`config.mk`:
```
export PLATFORM = asap7
export DESIGN_NAME = accumulator_datapath
export DESIGN_NICKNAME = d
export VERILOG_FILES = /design/src/rtl/accumulator_datapath.sv
export SDC_FILE = /design/constraint.sdc
export NUM_CORES = 1
export LEC_CHECK = 0
export ABC_AREA = 1
export BUFFER_PORTS_ARGS = -buffer_cell BUFx2_ASAP7_75t_R
export CORE_AREA = 1 1 9.6 9.8
export CORNER = TC
export DETAILED_ROUTE_END_ITERATION = 8
export DIE_AREA = 0 0 10.6 10.8
export GPL_TIMING_DRIVEN = 0
export PLACE_DENSITY = 0.81
export SYNTH_ARGS = -nofsm -noshare
export SYNTH_HDL_FRONTEND = slang
export SYNTH_SLANG_ARGS = --single-unit
export TNS_END_PERCENT = 10
```
`constraint.sdc`:
```
# times in ps, capacitances in fF
create_clock -name clk -period 350 [get_ports clk]
set_input_delay 105 -clock clk [delete_from_list [all_inputs] [get_ports clk]]
set_output_delay 105 -clock clk [all_outputs]
set_load 1 [all_outputs]
```
`src/rtl/accumulator_datapath.sv`:
```
// accumulator_datapath: program counter, instruction register, general
// register, accumulator, ALU and zero/carry flags driven by the strobes of
// controller_fsm. All outputs come straight from registers.
//
// Strobe semantics: there is no valid/ready handshake. Every strobe is
// level-sampled on each rising clock edge while CLB is low, and the
// controller holds a strobe high for exactly the cycles it wants applied.
// CLB clears all state asynchronously and masks every strobe while high.
module accumulator_datapath #(
    parameter int DW = 4,
    parameter int AW = 8
) (
    input  logic          clk,
    input  logic          CLB,
    input  logic          LoadIR,
    input  logic          IncPC,
    input  logic          selPC,
    input  logic          LoadPC,
    input  logic          LoadReg,
    input  logic          LoadAcc,
    input  logic [1:0]    SelAcc,
    input  logic [3:0]    SelALU,
    input  logic [7:0]    imem_data,
    output logic [AW-1:0] pc_addr,
    output logic [7:0]    I,
    output logic          zout,
    output logic          cout,
    output logic [DW-1:0] acc_out,
    output logic [DW-1:0] reg_out
);

    // Width of the immediate slice that fits into the datapath.
    localparam int IMM_W = (DW < 4) ? DW : 4;

    logic [AW-1:0] pc;
    logic [7:0]    ir;
    logic [DW-1:0] acc;
    logic [DW-1:0] gen_reg;
    logic          z_flag;
    logic          c_flag;

    // Immediate field as data (zero-extended / truncated) and as a PC offset
    // (sign-extended for relative jumps).
    logic [DW-1:0] imm_data;
    logic [AW-1:0] imm_abs;
    logic [AW-1:0] imm_rel;

    assign imm_data = DW'(ir[4 +: IMM_W]);
    assign imm_abs  = AW'(ir[7:4]);
    assign imm_rel  = AW'(signed'(ir[7:4]));

    // One extra bit on add/subtract exposes carry-out and borrow directly.
    logic [DW:0] sum_w;
    logic [DW:0] diff_w;

    assign sum_w  = {1'b0, acc} + {1'b0, gen_reg};
    assign diff_w = {1'b0, acc} - {1'b0, gen_reg};

    logic [DW-1:0] alu_y;
    logic          alu_c;
    logic [DW-1:0] acc_next;

    // ALU: operand A is ACC, operand B is REG; unused codes pass A through.
    always_comb begin
        alu_y = acc;
        alu_c = 1'b0;
        case (SelALU)
            4'b0001: begin
                alu_y = sum_w[DW-1:0];
                alu_c = sum_w[DW];
            end
            4'b0010: begin
                alu_y = diff_w[DW-1:0];
                alu_c = diff_w[DW];
            end
            4'b0011: alu_y = acc & gen_reg;
            4'b0100: alu_y = acc | gen_reg;
            4'b0101: alu_y = acc ^ gen_reg;
            4'b0110: alu_y = ~acc;
            default: begin
                alu_y = acc;
                alu_c = 1'b0;
            end
        endcase
    end

    // Accumulator source select.
    always_comb begin
        acc_next = acc;
        case (SelAcc)
            2'b00:   acc_next = gen_reg;
            2'b01:   acc_next = alu_y;
            2'b10:   acc_next = imm_data;
            default: acc_next = acc;
        endcase
    end

    // Program counter: jump beats increment; relative jumps wrap mod 2^AW.
    always_ff @(posedge clk or posedge CLB) begin
        if (CLB) begin
            pc <= '0;
        end else if (LoadPC) begin
            pc <= selPC ? (pc + imm_rel) : imm_abs;
        end else if (IncPC) begin
            pc <= pc + AW'(1);
        end
    end

    // Instruction register: captures the byte at the pre-edge PC.
    always_ff @(posedge clk or posedge CLB) begin
        if (CLB) begin
            ir <= '0;
        end else if (LoadIR) begin
            ir <= imem_data;
        end
    end

    // Accumulator.
    always_ff @(posedge clk or posedge CLB) begin
        if (CLB) begin
            acc <= '0;
        end else if (LoadAcc) begin
            acc <= acc_next;
        end
    end

    // General register: always copies the pre-edge ACC.
    always_ff @(posedge clk or posedge CLB) begin
        if (CLB) begin
            gen_reg <= '0;
        end else if (LoadReg) begin
            gen_reg <= acc;
        end
    end

    // Flags track the ACC written at this edge; carry only moves on ALU writes.
    always_ff @(posedge clk or posedge CLB) begin
        if (CLB) begin
            z_flag <= 1'b0;
            c_flag <= 1'b0;
        end else if (LoadAcc) begin
            z_flag <= (acc_next == '0);
            if (SelAcc == 2'b01) begin
                c_flag <= alu_c;
            end
        end
    end

    assign pc_addr = pc;
    assign I       = ir;
    assign zout    = z_flag;
    assign cout    = c_flag;
    assign acc_out = acc;
    assign reg_out = gen_reg;

endmodule
```
Yosys cells after proc, flatten, opt, wreduce, memory -nomap -nowiden
Index checks and enable logic that the tools add are counted.
Operators by class
  $add $sub $neg: 4
  multiply operators: 0
  divide/modulo/power cells: 0
  order comparisons: 0
  eq/ne operators: 8
  shift operators: 0
  muxes and demuxes: 6
  bitwise gates (word level): 4
  reductions and logical operators: 4
Operators by type and width (number)
  $mux W8: 3
  $pmux W4 S6: 1
  $eq A4 B3 Y1 const B: 3
  $pmux W4 S3: 1
  $add A8 B1 Y8 const B: 1
  $add A8 B8 Y8: 1
  $eq A4 B2 Y1 const B: 2
  $add A4 B4 Y5: 1
  $sub A4 B4 Y5: 1
  $and A4 B4 Y4: 1
  $eq A4 B1 Y1 const B: 1
  $logic_not A4 Y1: 1
  $not A4 Y4: 1
  $or A4 B4 Y4: 1
  $xor A4 B4 Y4: 1
  $eq A2 B1 Y1 const B: 1
  $eq A2 B2 Y1 const B: 1
  $logic_not A2 Y1: 1
  $pmux W1 S2: 1
  $reduce_and A2 Y1: 1
  $reduce_bool A2 Y1: 1
Word-level totals
  flip-flop bits (word level): 26
  bits in latches: 0
  memory bits (writable): 0
  memory bits (read-only): 0
  input port bits: 22
  output and inout bits: 26
  word-level logic and storage cells: 32
  memories: 0

Depth between registers and ports, before layout
Gate-level depths: netlist (run 1).
  depth in word-level cells: 4
  gate-level depth with buffers: 13
  gate-level depth less buffers: 12

Worst setup path after synthesis (run 1)
Ideal clock, no wire load.
  path type: reg2reg
  start point: register acc[1] (netlist: acc_out[1])
  end point: register acc[3] (netlist: acc_out[3])
  library setup time: 23.9 ps
  arrival: 346.1 ps
  data required time: 326.1 ps
  slack: -20.0 ps
  cell stages (with the launch flop): 14
  path buffers: 1
  cell sequence: DFFASRHQNx1 > BUFx4f > XOR2x1 > AND2x2 > AO221x1 > FAx1 > NOR2x1 > AO21x1 > NOR2x1 > NAND2x1 > OAI21x1 > NAND2x2 > INVx2 > AOI21x1
Between the ends
  word-level cells in the longest chain between the ends: 3
RTL lines
  start, declared: RTL line 37  | logic [DW-1:0] acc;
  start signal, assigned: RTL line 123  | acc <= acc_next;
  $sub A4 B4 Y5 / $add A4 B4 Y5 (equally long branches): RTL line 57, 56
  $pmux W4 S6 (*): RTL line 67  | case (SelALU)
  $pmux W4 S3 (*): RTL line 90  | case (SelAcc)
Every way passes the cells marked *; elsewhere a longest branch is shown, timed or not.
A chain may end at the register's enable or synchronous reset.

Final worst setup path (run 1)
Ends and elaborated chain as after synthesis.

==> metrics, run 1 <==
status complete, but fails checks; failing checks negative setup slack; share of layout cells above drive strength 1 between 30% and 40%; Net Sw Power 177 uW; area leader, netlist DFFASRHQNx1; DP Area ~43 um^2; die width between 10 and 15 um; Pint 231 uW; largest family of logic cells by synthesized area simple AND/OR/NAND/NOR gates; Arrival @ worst endpoint approximately 390 ps; M2 Use GR 16.2%; FFs w/ async S/R, synth between 90% and 100%; clk sinks 26; io pins 48; switching part of the total between 40% and 50%; clock-pin slew on the worst setup and hold paths between 40 and 50 ps; GP Congestion about 0.54; largest net degree at the start of global routing 27; compound-cell area share of the yosys netlist 22.5%; Area Growth Syn to Fin 21.1%; # port buffers 43; kind of critical path reg -> reg; H-tree depth 1; worst setup margin -6.73 ps; synth top area cells DFFASRHQNx1 (27%), NOR2x1 (10%), AO21x1 (6.1%), AOI21x1 (5.6%), NAND2x1 (4.7%); capturing point of the worst reg2reg path acc_out[3]; Starting Density 50.4%; Clk Latency, worst-skew pair 51 ps; Initial DRC Count 55; post-synth top area share a little over a quarter; Final Setup Violations 3; minimum clock period between 300 and 400 ps; Worst Hold End cout; yosys warns 1; Post-Route WL between 600 and 700 um; TNS Setup -14.3 ps; Hold WC Path Type reg -> reg; HP Start cout; Crit Path Max Fanout 2; via count roughly 2.7k; Slew Limit Fails 0; reg2reg path depth 13; Worst Skew 4.56 ps; pwr dens 9050 mW/mm^2; Synth Cell Area 37.2 um^2; maximum VDD drop between 2 and 2.5 mV; die area 114 um^2; unrepaired setup endpoints after global routing yes; CTS Buf Count 3; post-synthesis simple-gate area fraction 31.1%; global-route wire length before repair ~1.2 mm; slew at the pin with the worst max-slew slack 223 ps; share of the clock period used by the worst path 102%; count leader, synth NOR2x1; clock network power share 9.3%; TritonCTS clock tree built; GRT Total Usage under 10%; Hold Violations, Final 0; Comb pwr share 63.2%; hold buffers post-CTS 0; Clock Path Buffers 2; commonest cells in the netlist NOR2x1 (43), INVx1 (37), AO21x1 (26), DFFASRHQNx1 (26), NAND2x1 (20); Yosys reg bits 26; remaining routing DRC violations 0; ANT cells 0; xor and xnor area share after synthesis 4.90%; Yosys cell types a little over 40; Main synth FF type DFFASRHQNx1; R2R setup slack -7 ps; adder-cell share of the synthesized area under 10%; worst hold path depth 1; clock root cell BUFx2; Power Total 407 uW; Max Cap Viol 0; vias in the first global route 2700; Seq pwr share ~28%; Die H between 10 and 15 um; leak pwr approximately 0.032 uW; Post-Syn Instances between 300 and 400; post-route ant nets 0; CP Capture Type flip-flop; RR Startpoint acc_out[1]; mean area per synthesized cell ~0.12 um^2; M3 usage around 17%; Top Usage Layer GRT M3; fin area 45.0 um^2; CP required 385 ps; sequential area share after synthesis 26.5%; Placeable Area 73.7 um^2; post-DR wirelength/cell 1.52 um; first drt pass iteration count 4; grt ovf 0; num rows 32; placed wire-length estimate around 550 um; f_max around 2800 MHz; GR Layer Usage M4 between 2 and 3%; Vias/cell around 6.0; nets 417; CP startpoint kind flip-flop; relative slew slack a little under a third
[kinds of logic (layout without fill, tap and decap cells)]
logic type	count (synthesis)	count (layout)
adder cells (fa/ha/maj)	6	6
other	1	26
AND/OR/NAND/NOR	114	114
AO/OA/AOI/OAI	77	77
flip-flops	26	26
buffers and inverters	66	128
XOR/XNOR	11	11
[worst max-delay path, stage by stage (launching register included)]
cell         delay (ps)
DFFASRHQNx1          75
BUFx6f               25
XOR2x1               25
AND2x2               21
AO221x1              34
FAx1                 48
NOR2x1               16
AO21x1               18
NOR2x1               12
NAND2x1              13
OAI21x1              15
NAND2x2              16
INVx2                 8
AOI21x1              11
[worst max-delay path by stage]
| stage | start | endpoint | slack [ps] |
|---|---|---|---|
| after floorplan | acc_out[1] | acc_out[3] | -20 |
| after global placement | acc_out[1] | acc_out[3] | -34 |
| after detailed placement | acc_out[1] | zout | -38 |
| after CTS | acc_out[1] | acc_out[3] | -12 |
| after global routing | acc_out[1] | acc_out[3] | -23 |
| final | acc_out[1] | acc_out[3] | -7 |
[layer usage]
| metal | up-vias | share of wire, % | wire [um] |
|---|---|---|---|
| M7 | - | 0 | 0 |
| M6 | 0 | 0 | 0 |
| M5 | 0 | 4.1 | 28 |
| M4 | 26 | 9.6 | 66 |
| M3 | 134 | 50 | 344 |
| M2 | 1465 | 36 | 245 |
| M1 | 1088 | - | - |
[power groups by stage]
stage               registers (uW)  logic [uW]  clock network [uW]
finish                         112         257                37.9
global placement               116         233                   0
global route                   114         270                39.7
CTS                            112         254                38.1
detailed placement             117         236                   0
floorplan                      114         196                   0
[metrics by stage]
| step | setup slack [ps] | std cells | hold slack, ps | utilization, % |
|---|---|---|---|---|
| floorplan | -20.0 | 326 | 56.4 | - |
| global placement | -34.1 | 433 | 58.4 | 58.7 |
| detailed placement | -38.2 | 433 | 58.5 | 58.7 |
| CTS | -12.0 | 448 | 56.7 | 60.5 |
| global route | -23.4 | 452 | 59.0 | 61.1 |
| finish | -6.73 | 452 | 56.9 | 61.1 |
[final cells by class]
type	count	area, um^2
inverter	51	2.57
timing repair buffer	58	4.45
fill	405	28.7
tap	64	1.87
clock buffer	3	0.219
tie	26	1.14
multi-input combinational	208	23.0
sequential	26	9.86
clock inverter	1	0.0729
buffer	15	1.82
[layout by cell type (no fill, tap or decap), types with 11 or more instances in the layout]
cell,n
AO21x1,26
AOI21x1,18
BUFx2,51
BUFx3,17
DFFASRHQNx1,26
INVx1,36
INVx2,11
NAND2x1,20
NOR2x1,42
TIEHIx1,26
[sequential cells by signal, indices dropped and copies added, names as in the netlist]
| register | count |
|---|---|
| I | 8 |
| acc_out | 4 |
| cout | 1 |
| pc_addr | 8 |
| reg_out | 4 |
| zout | 1 |
[what timing repair did]
item,in CTS,in global routing
endpoints found under the setup margin,4,5
pin swaps,9,7
gates resized for setup,2,2
setup buffers,11,4
(Power assumes the default switching activity.)
==> run 2: changes to the inputs <==
Settings changed: CORE_AREA 1 1 9.6 9.8 to 1 1 8.7 10.8, DIE_AREA 0 0 10.6 10.8 to 0 0 9.7 11.8, PLACE_DENSITY 0.81 to 0.74.
==> run 2 against run 1 <==
Effect of this change: the run still ends with negative setup slack unresolved; critical path depth is the same; largest cell class unchanged; sequential cell count unchanged; combinational power shrank 3%; register-to-register slack about the same; clock power rose by 20%; clock-buffer cell count rose by 1; design area is 0.42% lower.
==> metrics, run 2 (synthesis results as in run 1) <==
leak pwr 0.0313 uW; Net Sw Power 173 uW; M3 wire len 395 um; Starting Density between 40% and 50%; Hold WC Path Type in -> reg; post-DR wirelength/cell 1.55 um; Vias/cell between 5 and 6; Seq pwr share 27.4%; first drt pass iteration count 4; hold buffers post-CTS 0; die area between 100 and 150 um^2; ANT cells 0; worst setup margin -7.20 ps; Comb pwr share about 61%; DR top layer M5; num rows 36; Die H 11.8 um; io pins 48; global-route wire length before repair 1.20 mm; Clk Latency, worst-skew pair around 52 ps; pwr dens 9080 mW/mm^2; final cell count without fillers around 450; clock-pin slew on the worst setup and hold paths 45 ps; Multi-input gate area around 23 um^2; f_max around 2800 MHz; HP Start LoadAcc; share of the clock period used by the worst path 102%; clock root cell BUFx2; Inst Count DP 441; most common cell after layout, fill and taps aside BUFx2; Storage cell area 9.86 um^2; grt ovf 0; GP Congestion ~0.54; CP Capture Type flip-flop; highest-count cells in the layout ignoring fill and taps BUFx2 (51), NOR2x1 (42), INVx1 (36); via count ~2.7k; switching part of the total between 40% and 50%; TritonCTS clock tree built; Arrival @ worst endpoint between 300 and 400 ps; clk sinks 26; RR Startpoint acc_out[1]; clock network power share around 11%; remaining routing DRC violations 0; die width ~9.7 um; Hold Violations, Final 0; Area Growth Syn to Fin 20.6%; Initial DRC Count 33; minimum clock period between 300 and 400 ps; Final Setup Violations 3; kind of critical path reg -> reg; GRT Total Usage between 7 and 8%; Max Cap Viol 0; M4 routed wirelength roughly 53 um; Post-Route WL ~700 um; # port buffers 43; slew at the pin with the worst max-slew slack 225 ps; largest net degree at the start of global routing 27; Placeable Area 74.5 um^2; nets about 410; Clock Path Buffers 2; unrepaired setup endpoints after global routing yes; Worst Skew approximately 6.3 ps; Power Total 407 uW; H-tree depth 1; Pint between 200 and 250 uW; crit path launch acc_out[1]; CP required roughly 390 ps; CP startpoint kind flip-flop; share of layout cells above drive strength 1 a little over a third; Slew Limit Fails 0; vias in the first global route roughly 2.7k; relative slew slack just under 30%; failing checks negative setup slack; maximum VDD drop just under 2 mV; status complete, but fails checks; Crit Path Max Fanout 2; Filler cells 463; WL M2 approximately 240 um; post-route ant nets 0; CTS Buf Count 3; placed wire-length estimate between 500 and 600 um
-- run 2: final timing paths --
kind                              end  slack, ps  cells after the start
setup / recovery           acc_out[3]         -7                     13
hold / removal             acc_out[3]         58                      2
setup reg to reg           acc_out[3]         -7                     13
hold reg to reg                  cout         58                      1
max in group asynchronous  reg_out[0]        209                      2
min in group asynchronous  reg_out[1]        103                      2
-- run 2: cell type report --
class | count | share of cell area [%]
buffer | 15 | 4.07
tie | 26 | 2.54
sequential | 26 | 22.0
clock buffer | 4 | 0.878
tap | 72 | 4.68
inverter | 51 | 5.72
timing repair buffer | 52 | 8.75
multi-input combinational | 208 | 51.4
-- run 2: routing by layer --
metal / track usage (%) / vias up
M1: - / 1073
M2: 15.3 / 1502
M3: 18.7 / 110
M4: 2.29 / 27
M5: 1.86 / 0
M6: 0 / 0
M7: 0 / -
-- run 2: metrics by stage --
stage,setup slack (ps),utilization (%),hold slack (ps),setup TNS (ps),instance area (um^2)
2_1_floorplan,-20.0,-,56.4,-38.1,38.3
3_3_place_gp,-37.2,58.4,58.8,-75.8,43.5
3_5_place_dp,-40.9,58.4,59.8,-88.9,43.5
4_1_cts,-13.3,60.2,57.6,-21.2,44.8
5_1_grt,-21.1,60.2,56.9,-55.2,44.8
6_report,-7.20,60.2,58.0,-15.0,44.8
-- run 2: timing repair --
action                     CTS  global route
pin swaps                   10             6
cloned                       0             0
setup endpoints to repair    3             4
resized for setup            4             0
setup buffers                9             0
-- run 2: worst max-delay path, cell delays in order, from the launching register on --
cell and delay, ps:
DFFASRHQNx1 74, BUFx6f 25, XOR2x1 25, AND2x2 20, AO221x1 35, FAx1 49, NOR2x1 16, AO21x1 18
NOR2x1 12, NAND2x1 14, OAI21x1 15, NAND2x2 17, INVx2 9, AOI21x1 11
-- run 2: power by group through the flow --
stage / clock [uW] / sequential (uW) / combinational, uW
after CTS: 46.6 / 112 / 251
after floorplan: 0 / 114 / 196
after detailed placement: 0 / 117 / 236
after global routing: 48.4 / 113 / 263
after global placement: 0 / 117 / 234
final: 45.4 / 112 / 250
==> run 3: changes to the inputs <==
Settings changed: CORE_AREA 1 1 8.7 10.8 to 1 1 8.6 10.7, CTS_BUF_LIST set to BUFx4_ASAP7_75t_R BUFx8_ASAP7_75t_R, DIE_AREA 0 0 9.7 11.8 to 0 0 9.6 11.7, PLACE_DENSITY 0.74 to 0.76.
==> run 3 against run 2 <==
Effect of this change: the flow still finishes with violations (negative setup slack); routed wire length is 1.1% higher; power is 3.3% higher; clock-buffer cell count stayed put; critical path depth is 3 lower; design area is 0.59% higher; clock power is 13% higher; clock skew is 2.9 ps lower; combinational power is 2% higher; first-iteration DRC count is 58% higher; core utilization is 3.0 points higher; via count hardly changed; die area is 1.9% lower; highest routed layer unchanged.
==> metrics, run 3 (synthesis results as in run 1) <==
status complete, but fails checks; failing checks negative setup slack; Inst Count DP roughly 440; switching part of the total 41.7%; clock network power share about an eighth; ANT cells 0; most common cell after layout, fill and taps aside BUFx2; Worst Skew about 3.4 ps; kind of critical path reg -> reg; Die H around 12 um; GRT Total Usage under 10%; Vias/cell about 6.0; f_max about 2800 MHz; post-DR wirelength/cell 1.56 um; CTS Buf Count 3; die width about 9.6 um; Hold WC Path Type reg -> reg; Slew Limit Fails 0; Comb pwr share between 60% and 70%; final cell count without fillers approximately 460; clock-pin slew on the worst setup and hold paths approximately 28 ps; DP Area around 43 um^2; remaining routing DRC violations 0; nets 415; first drt pass iteration count 2; GP Congestion between 0.5 and 0.6; post-layout util 63.1%; global-route wire length before repair between 1 and 1.5 mm; CP startpoint kind flip-flop; via count about 2.7k; Arrival @ worst endpoint approximately 390 ps; placed wire-length estimate 572 um; TritonCTS clock tree built; H-tree depth 1; grt ovf 0; Clk Latency, worst-skew pair around 55 ps; fin area approximately 45 um^2; # port buffers between 40 and 50; clock root cell BUFx4; vias in the first global route 2651; WL M2 ~230 um; highest-count cells in the layout ignoring fill and taps BUFx2 (48), NOR2x1 (42), INVx1 (36); Max Cap Viol 0; unrepaired setup endpoints after global routing yes; clk sinks 26; Initial DRC Count 52; share of the clock period used by the worst path 100%; M4 routed wirelength 54 um; Filler cells around 420; CP required ~390 ps; leak pwr 0.0316 uW; slew at the pin with the worst max-slew slack between 200 and 250 ps; share of layout cells above drive strength 1 between 30% and 40%; hold buffers post-CTS 0; Starting Density 52.0%; num rows 35; RR Startpoint pc_addr[0]; Clock Path Buffers 2; Final Setup Violations 1; post-route ant nets 0; Seq pwr share 26.8%; relative slew slack between 30% and 40%; die area 112 um^2; Post-Route WL about 710 um; Area Growth Syn to Fin 21.3%; Hold Violations, Final 0; HP Start cout; crit path launch pc_addr[0]; pwr dens ~9300 mW/mm^2; M3 wire len around 400 um; worst setup margin -1.56 ps; Pint 245 uW; io pins 48; Placeable Area roughly 70 um^2; minimum clock period between 300 and 400 ps; TNS Setup -1.56 ps; largest net degree at the start of global routing 27; CP Capture Type flip-flop; maximum VDD drop about 2.1 mV; Crit Path Max Fanout 3; Net Sw Power ~180 uW
-- run 3: final cells by class --
class / instances / area [um^2] / share of cell area (%)
multi-input combinational: 208 / 23.0 / 51.1
sequential: 26 / 9.86 / 21.9
timing repair buffer: 58 / 4.45 / 9.86
inverter: 51 / 2.57 / 5.69
tap: 70 / 2.04 / 4.53
buffer: 13 / 1.53 / 3.39
tie: 26 / 1.14 / 2.52
clock buffer: 4 / 0.481 / 1.07
-- run 3: metal layers --
| layer | vias to the layer above | global-route usage (%) | part of all wire [%] |
|---|---|---|---|
| M2 | 1490 | 16.4 | 33 |
| M4 | 21 | 1.94 | 7.6 |
| M3 | 122 | 19.4 | 57 |
| M6 | 0 | 0 | 0 |
| M7 | - | 0 | 0 |
| M5 | 0 | 1.77 | 2.5 |
| M1 | 1081 | - | - |
-- run 3: power by group through the flow --
stage	logic, uW	registers (uW)	clock network (uW)
6_report	256	113	51.5
5_1_grt	269	114	54.3
4_1_cts	253	112	52.4
3_5_place_dp	236	117	0
3_3_place_gp	234	117	0
2_1_floorplan	196	114	0
-- run 3: path summary, 6_finish.rpt --
path / slack [ps] / end / cells past startpoint
min in group asynchronous: 102 / reg_out[2] / 2
setup / recovery: -2 / pc_addr[6] / 10
hold reg to reg: 58 / cout / 1
hold / removal: 58 / cout / 1
setup reg to reg: -2 / pc_addr[6] / 10
max in group asynchronous: 210 / pc_addr[3] / 2
-- run 3: per-stage QoR --
stage | total power (uW) | hold slack (ps) | setup WS (ps)
after floorplan | 310 | 56.4 | -20.0
after global placement | 350 | 58.8 | -35.2
after detailed placement | 353 | 59.2 | -40.7
after CTS | 417 | 58.3 | -8.43
after global routing | 437 | 60.4 | -16.3
final | 420 | 58.3 | -1.56
-- run 3: what timing repair did --
action / CTS / global route
setup buffers: 11 / 4
endpoints found under the setup margin: 3 / 3
gates resized for setup: 4 / 0
pin swaps: 8 / 11
-- run 3: critical path: stages (launching register included) --
cell and delay [ps]:
DFFASRHQNx1 67, NOR2x1 22, FAx1 26, INVx1 20, FAx1 34, INVx1 29, FAx1 34, OA21x2 33
XNOR2x2 34, OA21x2 24, AOI21x1 11
